File: config.mk
export PLATFORM = ihp-sg13g2
export DESIGN_NAME = renkon_pool_max
export DESIGN_NICKNAME = d
export VERILOG_FILES = /design/src/rtl/renkon_pkg.sv /design/src/rtl/renkon_pool_linebuf.sv /design/src/rtl/renkon_pool_max.sv
export SDC_FILE = /design/constraint.sdc
export NUM_CORES = 1
export LEC_CHECK = 0
export ABC_AREA = 0
export ABC_CLOCK_PERIOD_IN_PS = 2500
export BUFFER_PORTS_ARGS = -buffer_cell sg13g2_buf_2
export CAP_MARGIN = 10
export CORE_MARGIN = 25
export CORE_UTILIZATION = 55
export DETAILED_ROUTE_END_ITERATION = 16
export PLACE_DENSITY = 0.77
export SLEW_MARGIN = 20
export SYNTH_ARGS = -nofsm -noshare
export SYNTH_HDL_FRONTEND = slang
export SYNTH_HIERARCHICAL = 1
export SYNTH_SLANG_ARGS = --single-unit
export TNS_END_PERCENT = 100
File: constraint.sdc
create_clock -name clk -period 2.5 [get_ports clk]
set_input_delay 0.125 -clock clk [delete_from_list [all_inputs] [get_ports clk]]
set_output_delay 0.125 -clock clk [all_outputs]
set_load 0.02 [all_outputs]
File: src/rtl/renkon_pkg.sv
// Shared constants, pixel type and pooling FSM state encoding for the renkon datapath.
package renkon_pkg;

    localparam int DWIDTH    = 16;
    localparam int MAXIMG    = 32;
    localparam int SIZE_W    = $clog2(MAXIMG + 1);
    localparam int BUF_DEPTH = MAXIMG / 2;
    localparam int BUF_AW    = $clog2(BUF_DEPTH);

    typedef logic signed [DWIDTH-1:0] pixel_t;

    typedef enum logic [1:0] {
        S_IDLE = 2'd0,
        S_RUN  = 2'd1,
        S_DONE = 2'd2
    } pool_state_t;

endpackage

File: src/rtl/renkon_pool_linebuf.sv
// Half-row line buffer for max pooling: synchronous write, combinational read.
// Kept as a separate module so it can be replaced by a vendor RAM macro.
module renkon_pool_linebuf
    import renkon_pkg::*;
#(
    parameter  int DEPTH = BUF_DEPTH,
    parameter  int WIDTH = DWIDTH,
    localparam int AW    = $clog2(DEPTH)
) (
    input  logic             clk,
    input  logic             we,
    input  logic [AW-1:0]    addr,
    input  logic [WIDTH-1:0] wdata,
    output logic [WIDTH-1:0] rdata
);

    logic [WIDTH-1:0] mem [DEPTH];

    always_ff @(posedge clk) begin
        if (we) begin
            mem[addr] <= wdata;
        end
    end

    assign rdata = mem[addr];

endmodule

File: src/rtl/renkon_pool_max.sv
// renkon_pool_max: streaming 2x2 stride-2 max pooling using a half-row line buffer.
// Define RENKON_POOL_RELU_EN to clamp negative pooled values to zero (fused ReLU).
module renkon_pool_max
    import renkon_pkg::*;
(
    input  logic                     clk,
    input  logic                     xrst,
    input  logic                     init,
    input  logic [SIZE_W-1:0]        img_size,
    input  logic                     in_valid,
    input  logic signed [DWIDTH-1:0] pixel_in,
    output logic                     out_valid,
    output logic signed [DWIDTH-1:0] pixel_out,
    output logic                     busy,
    output logic                     done
);

    pool_state_t state, state_nxt;

    logic [SIZE_W-1:0]        size;
    logic [SIZE_W-1:0]        col;
    logic [SIZE_W-1:0]        row;
    logic [SIZE_W-1:0]        last_idx;
    logic                     accept_p0;
    logic                     col_last_p0;
    logic                     row_last_p0;
    logic                     hwrite_p0;
    logic                     emit_p0;
    logic [BUF_AW-1:0]        buf_addr_p0;
    logic signed [DWIDTH-1:0] hold_p0;
    logic signed [DWIDTH-1:0] hmax_p0;
    logic signed [DWIDTH-1:0] buf_rd_p0;
    logic signed [DWIDTH-1:0] vmax_p0;

    function automatic logic signed [DWIDTH-1:0] smax(
        input logic signed [DWIDTH-1:0] a,
        input logic signed [DWIDTH-1:0] b
    );
        return (a > b) ? a : b;
    endfunction

    function automatic logic signed [DWIDTH-1:0] relu(input logic signed [DWIDTH-1:0] a);
`ifdef RENKON_POOL_RELU_EN
        return a[DWIDTH-1] ? '0 : a;
`else
        return a;
`endif
    endfunction

    // An init in the same cycle as a pixel wins: the pixel belongs to the aborted map.
    assign last_idx    = size - SIZE_W'(1);
    assign accept_p0   = in_valid && (state == S_RUN) && !init;
    assign col_last_p0 = (col == last_idx);
    assign row_last_p0 = (row == last_idx);
    assign hwrite_p0   = accept_p0 && !row[0] && col[0];
    assign emit_p0     = accept_p0 && row[0] && col[0];
    assign buf_addr_p0 = col[BUF_AW:1];
    assign hmax_p0     = smax(hold_p0, pixel_in);
    assign vmax_p0     = smax(buf_rd_p0, hmax_p0);

    renkon_pool_linebuf #(
        .DEPTH (BUF_DEPTH),
        .WIDTH (DWIDTH)
    ) u_linebuf (
        .clk   (clk),
        .we    (hwrite_p0),
        .addr  (buf_addr_p0),
        .wdata (hmax_p0),
        .rdata (buf_rd_p0)
    );

    always_ff @(posedge clk or negedge xrst) begin
        if (!xrst) begin
            state <= S_IDLE;
        end else begin
            state <= state_nxt;
        end
    end

    always_comb begin
        state_nxt = state;
        case (state)
            S_IDLE: if (init) state_nxt = S_RUN;
            S_RUN:  if (accept_p0 && col_last_p0 && row_last_p0) state_nxt = S_DONE;
            S_DONE: state_nxt = S_IDLE;
            default: state_nxt = S_IDLE;
        endcase
    end

    always_ff @(posedge clk or negedge xrst) begin
        if (!xrst) begin
            size <= '0;
            col  <= '0;
            row  <= '0;
        end else if (init && (state != S_DONE)) begin
            size <= img_size;
            col  <= '0;
            row  <= '0;
        end else if (accept_p0) begin
            if (col_last_p0) begin
                col <= '0;
                row <= row_last_p0 ? '0 : row + SIZE_W'(1);
            end else begin
                col <= col + SIZE_W'(1);
            end
        end
    end

    always_ff @(posedge clk) begin
        if (accept_p0 && !col[0]) begin
            hold_p0 <= pixel_in;
        end
    end

    // p0 -> p1: registered pooled output
    always_ff @(posedge clk or negedge xrst) begin
        if (!xrst) begin
            out_valid <= 1'b0;
            pixel_out <= '0;
        end else begin
            out_valid <= emit_p0;
            if (emit_p0) begin
                pixel_out <= relu(vmax_p0);
            end
        end
    end

    assign busy = (state == S_RUN);
    assign done = (state == S_DONE);

endmodule

==> impl_metrics.json, run 1 <==
{
  "status": "finished with violations",
  "violations": "negative setup slack",
  "grt_use_total_pct": 8.727,
  "start_util_pct": 55.75,
  "dr.pass1.iters": 5,
  "finish.utilization_pct": 64.61,
  "postLayoutSetupSlackWorst_ns": -0.06423,
  "place_inst": 1682,
  "die_area_mm2": 0.08010,
  "grt_max_degree": 9,
  "ioPinCount": 45,
  "worstRegToRegCells": 18,
  "drcViolationCount": 0,
  "synth_warnings": 4,
  "fin_crit_sh_pct": 102.6,
  "cts_tree": "built",
  "yosysUniqueCellTypes": 41,
  "cp-start-kind": "flop",
  "power_density_mw_per_mm2": 426.1,
  "slew_violations": 0,
  "grt_pass1_vias": 11430,
  "insertion_delay_ns": 0.31,
  "rows": 61,
  "ant_nets": 0,
  "ys.flop_type": "dfrbpq_1",
  "cts_buffers": 48,
  "cts_buffer_depth": 3,
  "cp.arrival_ns": 2.74,
  "cts_num_sinks": 309,
  "grt_overflow_total": 0,
  "yosysSeqAreaShare_pct": 50.69,
  "synthSimpleGateAreaFrac_pct": 8.056,
  "synth_xor_area_share_pct": 1.555,
  "hpwl_um": 41420,
  "grt_pass1_wl_um": 82620,
  "port_buffers": 44,
  "wl_per_cell_um": 30.93,
  "synth.avg_cell_area_um2": 23.08,
  "placed_area_mm2": 0.03204,
  "finalCriticalPeriod_ns": 2.564,
  "setup_viol_count_final": 15,
  "hold_viol": 0,
  "ys_seq_elements": 309,
  "taps": 0,
  "total_power_mw": 14.75,
  "drive_gt1_share_pct": 12.32,
  "fmax_ghz": 0.3900,
  "place_congestion": 0.5082,
  "drv_cap": 0,
  "whs_path_depth": 3,
  "finClkSkew_ns": 0.01286,
  "cts.clk_slew.worst_paths_ns": 0.03,
  "area_growth_pct": 15.89,
  "ctsRootBufferMaster": "buf_8",
  "hold_ws_ns": 0.03395,
  "slew_headroom_pct": 82.77,
  "syn_inst": 1294,
  "drt-total-wl_um": 54460,
  "p_leak_nw": 1437,
  "worstMarginPinSlew_ns": 0.4320,
  "vias": 11010,
  "crit_fanout": 8,
  "antenna_found_initial": 0,
  "final_common_cell": "dfrbpq_1",
  "synth_mux_area_share_pct": 25.76,
  "die_y_um": 283.0,
  "fanout_violations": 0,
  "final_net_count": 1787,
  "endpoint_kind": "flop",
  "post-route-cell-area_mm2": 0.03461,
  "hold_path.class": "in -> reg",
  "synth_comb_area_leader": "multiplexers",
  "antennaDiodeCount": 0,
  "required_ns": 2.67,
  "instances_no_fill": 1761,
  "most-common-layout-cells": "dfrbpq_1, mux2_1, tiehi, buf_1, buf_2",
  "coreArea_mm2": 0.05357,
  "drtIter0Drc": 642,
  "worst-setup-path-type": "reg -> reg",
  "htreeDepth": 3,
  "die_w_um": 283.0,
  "synth.cell_area_mm2": 0.02987,
  "synth_compound_area_share_pct": 5.724,
  "vias_per_cell": 6.252,
  "vdd_drop_max_uv": 7718,
  "grt_setup_unrepaired": "true"
}
==> through the flow <==
step,setup TNS (ns),setup WS [ns]
final,-0.4699,-0.06423
after global routing,-2.062,-0.1698
after CTS,0,0.005060
after detailed placement,-0.6757,-0.07520
after global placement,0,0.001347
after floorplan,0,0.07359
==> synth_stat cells (5+ instances only) <==
master	count	area share, %
mux2_2	6	0.40
nor2_1	52	1.3
buf_8	42	3.3
buf_16	9	1.4
mux2_1	283	17
nand3b_1	9	0.38
dfrbpq_1	309	51
o21ai_1	45	1.4
nand2_1	56	1.4
and2_1	12	0.36
nand2b_1	26	0.79
a21oi_1	17	0.52
nor2b_1	21	0.64
nand3_1	16	0.49
nor3_1	35	1.1
buf_1	55	1.3
a21o_1	5	0.21
xnor2_1	13	0.63
a22oi_1	41	1.5
buf_2	16	0.49
buf_4	20	0.97
mux4_1	64	8.2
a221oi_1	29	1.4
a21oi_2	15	0.73
inv_1	35	0.64
xor2_1	19	0.92
nand4_1	10	0.36
==> worst paths after layout <==
check                             startpoint            end  slack, ns
worst max-delay path                  col[2]   pixel_out[5]      -0.06
worst min-delay path            pixel_in[14]    hold_p0[14]       0.03
worst max register to register        col[2]   pixel_out[5]      -0.06
worst min register to register      state[1]       state[0]       0.27
max in group asynchronous               xrst  pixel_out[13]       1.88
min in group asynchronous               xrst         col[0]       0.04
==> registers in the layout, indices dropped and copies added, names as in the netlist <==
signal,count
size,6
u_linebuf/mem,256
state,2
hold_p0,16
out_valid,1
col,6
row,6
pixel_out,16
==> final cells by class <==
type | instances | area [um^2]
Fill cell | 2393 | 18960
Sequential cell | 309 | 15140
Multi-Input combinational cell | 804 | 12320
Timing Repair Buffer | 289 | 2912
Clock buffer | 50 | 2050
Tie cell | 272 | 1974
Inverter | 37 | 210.5
==> repair_timing <==
| item | in CTS | in global routing |
|---|---|---|
| hold buffers | 12 | 1 |
| resized for setup | 7 | 20 |
| setup buffers | 3 | 13 |
| endpoints found under the setup margin | 15 | 16 |
| pin swaps | 4 | 30 |
| hold endpoints to repair | 12 | 1 |
==> layer usage <==
metal   global-route usage [%]  vias up  routed length, um
Metal1                       -     5632                  -
Metal2                   21.57     5020              28270
Metal3                   13.89      348              23740
Metal4                  0.1859       10               2354
Metal5                 0.03415        -                 98
==> report_power, final <==
part           switching [mW]  internal, mW
Sequential              0.171          7.25
Combinational            1.69          1.62
Clock                    1.41          2.61
==> logic make-up (layout without fill, tap and decap cells) <==
logic type	after synthesis	in the layout
other	2	272
flip-flops	309	309
AO/OA/AOI/OAI	152	152
multiplexers	353	353
AND/OR/NAND/NOR	267	267
XOR/XNOR	32	32
buffers and inverters	179	376
==> critical path, cell delays in order, from the launching register on <==
cell	delay, ns
dfrbpq_2	0.19
buf_8	0.09
buf_16	0.09
buf_16	0.07
mux4_1	0.21
a22oi_1	0.11
nand2_2	0.14
buf_8	0.12
xnor2_1	0.07
a21oi_1	0.09
a221oi_1	0.12
nand3_1	0.15
or4_1	0.26
buf_1	0.08
or4_1	0.20
and2_2	0.14
buf_4	0.12
a21oi_2	0.08
a221oi_1	0.09
(Power assumes the default switching activity.)
==> run 2: changes to the inputs <==
--- a/config.mk
+++ b/config.mk
@@ -10,9 +10,9 @@
 export BUFFER_PORTS_ARGS = -buffer_cell sg13g2_buf_2
 export CAP_MARGIN = 10
 export CORE_MARGIN = 25
-export CORE_UTILIZATION = 55
+export CORE_UTILIZATION = 50
 export DETAILED_ROUTE_END_ITERATION = 16
-export PLACE_DENSITY = 0.77
+export PLACE_DENSITY = 0.71
 export SLEW_MARGIN = 20
 export SYNTH_ARGS = -nofsm -noshare
 export SYNTH_HDL_FRONTEND = slang
==> constraint.sdc (replaced) <==
create_clock -name clk -period 2.5 [get_ports clk]
set_input_delay 0.5 -clock clk [delete_from_list [all_inputs] [get_ports clk]]
set_output_delay 0.5 -clock clk [all_outputs]
set_load 0.02 [all_outputs]
==> impl_metrics.json, run 2 (synthesized netlist as in run 1, its figures left out) <==
{
  "cts.clk_slew.worst_paths_ns": 0.02,
  "drt-total-wl_um": 54790,
  "vias": 11220,
  "cp-start-kind": "primary input",
  "hold_viol": 0,
  "p_clk_share_pct": 27.0,
  "largest_reg_flops": 256,
  "worstPathCellList": "buf_2 -> buf_8 -> inv_1 -> a221oi_1 -> nand3b_1 -> a221oi_1 -> o21ai_1 -> buf_4 -> buf_1 -> buf_8 -> a221oi_1 -> o21ai_1 -> nor3_1 -> a221oi_1 -> or4_1 -> buf_8 -> buf_8 -> buf_1 -> a221oi_1",
  "ant_nets": 0,
  "switching_share_pct": 22.41,
  "reg_top3": "u_linebuf/mem x256, hold_p0 x16, pixel_out x16",
  "insertion_delay_ns": 0.31,
  "ioPinCount": 45,
  "cts_buffers": 48,
  "fmax_ghz": 0.4001,
  "slew_violations": 0,
  "htreeDepth": 3,
  "finClkSkew_ns": 0.01258,
  "worstMarginPinSlew_ns": 0.3672,
  "drtIter0Drc": 641,
  "endpoint_kind": "flop",
  "dr.pass1.iters": 5,
  "taps": 0,
  "grt_overflow_total": 0,
  "fin_crit_sh_pct": 99.97,
  "finalCriticalPeriod_ns": 2.499,
  "hold_path.class": "reg -> reg",
  "slew_headroom_pct": 85.36,
  "wl_metal4_um": 1649,
  "fanout_violations": 0,
  "final_common_cell": "dfrbpq_1",
  "vias_per_cell": 6.170,
  "p_leak_nw": 1732,
  "rr_startpoint": "col[2]",
  "pwr-share-seq_pct": 49.7,
  "pwr-share-comb_pct": 23.3,
  "drcViolationCount": 0,
  "die_area_mm2": 0.08667,
  "wl_metal3_um": 23890,
  "finish.utilization_pct": 59.59,
  "worst-setup-path-type": "in -> reg",
  "antennaDiodeCount": 0,
  "top_register": "u_linebuf/mem",
  "antenna_found_initial": 0,
  "drive_gt1_share_pct": 12.97,
  "grt_pass1_vias": 11780,
  "ctsRootBufferMaster": "buf_8",
  "total_power_mw": 14.94,
  "whs_path_depth": 1,
  "internal-power_mw": 11.59,
  "worstRegToRegCells": 17,
  "hpwl_um": 41630,
  "grt_setup_unrepaired": "true",
  "cts_tree": "built",
  "path_common_cell": "a221oi_1",
  "place_congestion": 0.4702,
  "cts_buffer_depth": 3,
  "wl_per_cell_um": 30.12,
  "die_w_um": 294.4,
  "slowest_stage": "a221oi_1",
  "start_util_pct": 50.63,
  "area_growth_pct": 17.70,
  "final.setup.tns_ns": 0,
  "cp.arrival_ns": 2.67,
  "grt_max_degree": 9,
  "die_y_um": 294.4,
  "wl_metal2_um": 29170,
  "coreArea_mm2": 0.05899,
  "rows": 64,
  "cts_num_sinks": 309,
  "cp_slowest_stage_delay_ns": 0.23,
  "power_density_mw_per_mm2": 425.1,
  "switchingPower_mw": 3.348,
  "vdd_drop_max_uv": 12270,
  "drv_cap": 0,
  "port_buffers": 44,
  "critPathLaunch": "pixel_in[2]",
  "fillers": 2866,
  "grt_use_total_pct": 8.236,
  "most-common-layout-cells": "dfrbpq_1, mux2_1, tiehi, buf_1, buf_2",
  "worstHoldStart": "state[1]",
  "grt_pass1_wl_um": 83730,
  "setup_viol_count_final": 0,
  "crit_fanout": 8,
  "required_ns": 2.67,
  "final_net_count": 1845,
  "status": "finished, final reports clean"
}
-- run 2: changes by cell type in the layout (fill, tap and decap cells not counted), sizes merged --
| cell | before | now |
|---|---|---|
| buf | 326 | 397 |
| dlygate4sd3 | 13 | 0 |
-- run 2: path summary, 6_finish.rpt --
path	end	slack, ns
max	pixel_out[8]	0.0008
min	state[0]	0.27
max reg2reg	pixel_out[5]	0.01
min reg2reg	state[0]	0.27
max in group asynchronous	pixel_out[11]	1.53
min in group asynchronous	pixel_out[2]	0.43
-- run 2: area by class of cell --
class                      instances  area, um^2  area share, %
tie                              272        1974          5.616
inverter                          37       210.5         0.5988
multi-input combinational        804       12330          35.07
clock buffer                      50        2050          5.833
sequential                       309       15140          43.08
timing repair buffer             347        3446          9.802
-- run 2: power groups by stage --
stage	sequential, mW	clock (mW)	combinational [mW]
finish	7.42	4.03	3.49
global route	7.46	4.23	3.78
CTS	7.43	4.06	3.41
detailed placement	7.48	0	3.26
global placement	7.46	0	3.20
floorplan	7.42	0	2.42
-- run 2: through the flow --
step / worst slack (ns) / hold WS, ns / instance area, um^2 / std cells
floorplan: 0.009420 / 0.2498 / 31820 / 1564
detailed placement: -0.5177 / 0.2642 / 32790 / 1761
global route: -0.1583 / 0.2866 / 35150 / 1819
finish: 0.0007616 / 0.2729 / 35150 / 1819
CTS: -0.004923 / 0.2722 / 35020 / 1813
global placement: -0.3118 / 0.2625 / 32780 / 1760
-- run 2: repair_timing --
action,4_1_cts,5_1_grt
setup endpoints to repair,15,15
pin swaps,8,20
hold buffers,0,0
hold endpoints to repair,0,0
gates resized for setup,24,18
setup buffers,2,6
-- run 2: critical path, delay by kind of cell --
kind,cells,cell delay [ns]
AOI/OAI and AO/OA,7,0.94
buffers and inverters,9,0.73
and+or+nand+nor,3,0.48
-- run 2: per-layer routing --
layer | track usage [%] | vias to the layer above | part of all wire, %
Metal5 | 0 | - | 0.14
Metal4 | 0.1296 | 15 | 3.0
Metal1 | - | 5761 | -
Metal2 | 20.54 | 5221 | 53
Metal3 | 13.05 | 226 | 44
==> run 3: changes to the inputs <==
--- a/config.mk
+++ b/config.mk
@@ -6,13 +6,13 @@
 export NUM_CORES = 1
 export LEC_CHECK = 0
 export ABC_AREA = 0
-export ABC_CLOCK_PERIOD_IN_PS = 2500
+export ABC_CLOCK_PERIOD_IN_PS = 2800
 export BUFFER_PORTS_ARGS = -buffer_cell sg13g2_buf_2
 export CAP_MARGIN = 10
 export CORE_MARGIN = 25
 export CORE_UTILIZATION = 50
 export DETAILED_ROUTE_END_ITERATION = 16
-export PLACE_DENSITY = 0.71
+export PLACE_DENSITY = 0.68
 export SLEW_MARGIN = 20
 export SYNTH_ARGS = -nofsm -noshare
 export SYNTH_HDL_FRONTEND = slang
==> constraint.sdc (replaced) <==
create_clock -name clk -period 2.8 [get_ports clk]
set_input_delay 0.56 -clock clk [delete_from_list [all_inputs] [get_ports clk]]
set_output_delay 0.56 -clock clk [all_outputs]
set_load 0.02 [all_outputs]
==> impl_metrics.json, run 3 (synthesized netlist as in run 1, its figures left out) <==
{
  "dr.pass1.iters": 4,
  "vias": 10770,
  "die_w_um": 294.4,
  "hpwl_um": 40780,
  "cts_buffer_depth": 3,
  "worstMarginPinSlew_ns": 0.4931,
  "drive_gt1_share_pct": 11.10,
  "most-common-layout-cells": "dfrbpq_1, mux2_1, tiehi, buf_1, buf_2",
  "taps": 0,
  "wl_metal2_um": 28090,
  "instances_no_fill": 1738,
  "wl_metal4_um": 1088,
  "finClkSkew_ns": 0.006158,
  "required_ns": 2.96,
  "pwr-share-comb_pct": 21.7,
  "die_y_um": 294.4,
  "cts_tree": "built",
  "hold_path.class": "reg -> reg",
  "final_common_cell": "dfrbpq_1",
  "post-route-cell-area_mm2": 0.03414,
  "hold_ws_ns": 0.2743,
  "place_inst": 1688,
  "p_clk_share_pct": 27.5,
  "fin_crit_sh_pct": 93.42,
  "cts_num_sinks": 309,
  "fanout_violations": 0,
  "status": "finished, final reports clean",
  "cp-start-kind": "flop",
  "start_util_pct": 50.63,
  "final_net_count": 1764,
  "ant_nets": 0,
  "worst-setup-path-type": "reg -> reg",
  "grt_setup_unrepaired": "false",
  "ctsRootBufferMaster": "buf_8",
  "cp.arrival_ns": 2.78,
  "cts_buffers": 48,
  "switchingPower_mw": 2.894,
  "drtIter0Drc": 511,
  "postCtsHoldBufs": 0,
  "pwr-share-seq_pct": 50.8,
  "grt_pass1_vias": 11310,
  "switching_share_pct": 22.16,
  "port_buffers": 44,
  "antenna_found_initial": 0,
  "grt_max_degree": 9,
  "crit_fanout": 8,
  "endpoint_kind": "flop",
  "grt_use_total_pct": 8.037,
  "grt_overflow_total": 0,
  "slew_violations": 0,
  "reg_top3": "u_linebuf/mem x256, hold_p0 x16, pixel_out x16",
  "htreeDepth": 3,
  "rows": 64,
  "fillers": 2926,
  "vias_per_cell": 6.196,
  "antennaDiodeCount": 0,
  "grt_pass1_wl_um": 81140,
  "die_area_mm2": 0.08667,
  "coreArea_mm2": 0.05899,
  "cts.clk_slew.worst_paths_ns": 0.03,
  "fmax_ghz": 0.3823,
  "drt-total-wl_um": 53080,
  "insertion_delay_ns": 0.31,
  "drcViolationCount": 0,
  "area_growth_pct": 14.31,
  "drv_cap": 0,
  "power_density_mw_per_mm2": 382.6,
  "hold_viol": 0,
  "p_leak_nw": 1778,
  "slew_headroom_pct": 80.33,
  "placed_area_mm2": 0.03206,
  "wl_per_cell_um": 30.54,
  "vdd_drop_max_uv": 12310,
  "ioPinCount": 45,
  "internal-power_mw": 10.17,
  "place_congestion": 0.5042,
  "largest_reg_flops": 256,
  "top_register": "u_linebuf/mem",
  "setup_viol_count_final": 0,
  "wl_metal3_um": 23910,
  "finalCriticalPeriod_ns": 2.616
}
-- run 3: power groups by stage --
stage	clock, mW	combinational [mW]	sequential [mW]
after CTS	3.63	2.82	6.64
final	3.59	2.83	6.63
after floorplan	0	2.16	6.62
after global placement	0	2.77	6.68
after detailed placement	0	2.80	6.69
after global routing	3.78	3.08	6.67
-- run 3: final timing paths --
check | from | endpoint | slack (ns) | cells past startpoint
worst min register to register | state[1] | state[0] | 0.27 | 1
max in group asynchronous | xrst | out_valid | 1.77 | 3
worst min-delay path | state[1] | state[0] | 0.27 | 1
min in group asynchronous | xrst | col[3] | 0.52 | 1
worst max register to register | col[2] | pixel_out[10] | 0.18 | 17
worst max-delay path | col[2] | pixel_out[10] | 0.18 | 17
-- run 3: critical path, cell delays in order (launching register included) --
cell,delay [ns]
dfrbpq_1,0.23
buf_8,0.13
buf_1,0.13
mux4_1,0.29
a22oi_1,0.16
nand2_2,0.09
buf_2,0.12
xnor2_1,0.09
a21oi_1,0.10
a221oi_1,0.10
nand3_1,0.12
or4_1,0.25
a221oi_1,0.11
or4_1,0.15
buf_8,0.09
buf_8,0.08
a21oi_2,0.05
a221oi_1,0.17
-- run 3: final cells by class --
| type | count | area, um^2 | area share, % |
|---|---|---|---|
| clock buffers | 50 | 2050 | 6.006 |
| multi-input cells | 804 | 12290 | 36.01 |
| inverters | 37 | 205.0 | 0.6006 |
| repair buffers | 266 | 2480 | 7.265 |
| flip-flops and latches | 309 | 15140 | 44.34 |
| tie cells | 272 | 1974 | 5.782 |
-- run 3: repair_timing --
item	in CTS	in global routing
setup endpoints to repair	0	15
resized for setup	0	7
endpoints found under the hold margin	0	0
setup buffers	0	0
-- run 3: stage by stage --
stage	setup WS, ns	power, mW	util [%]	TNS, ns
2_1_floorplan	0.2159	8.783	-	0
3_3_place_gp	0.008873	9.452	54.36	0
3_5_place_dp	-0.03309	9.492	54.36	-0.2575
4_1_cts	0.1028	13.09	57.83	0
5_1_grt	0.00006328	13.53	57.87	0
6_report	0.1843	13.06	57.87	0
-- run 3: layer usage --
layer / part of all wire [%] / track usage (%) / vias up
Metal4: 2.0 / 0.05483 / 0
Metal3: 45 / 13.11 / 191
Metal1: - / - / 5591
Metal5: 0 / 0 / -
Metal2: 53 / 19.64 / 4986
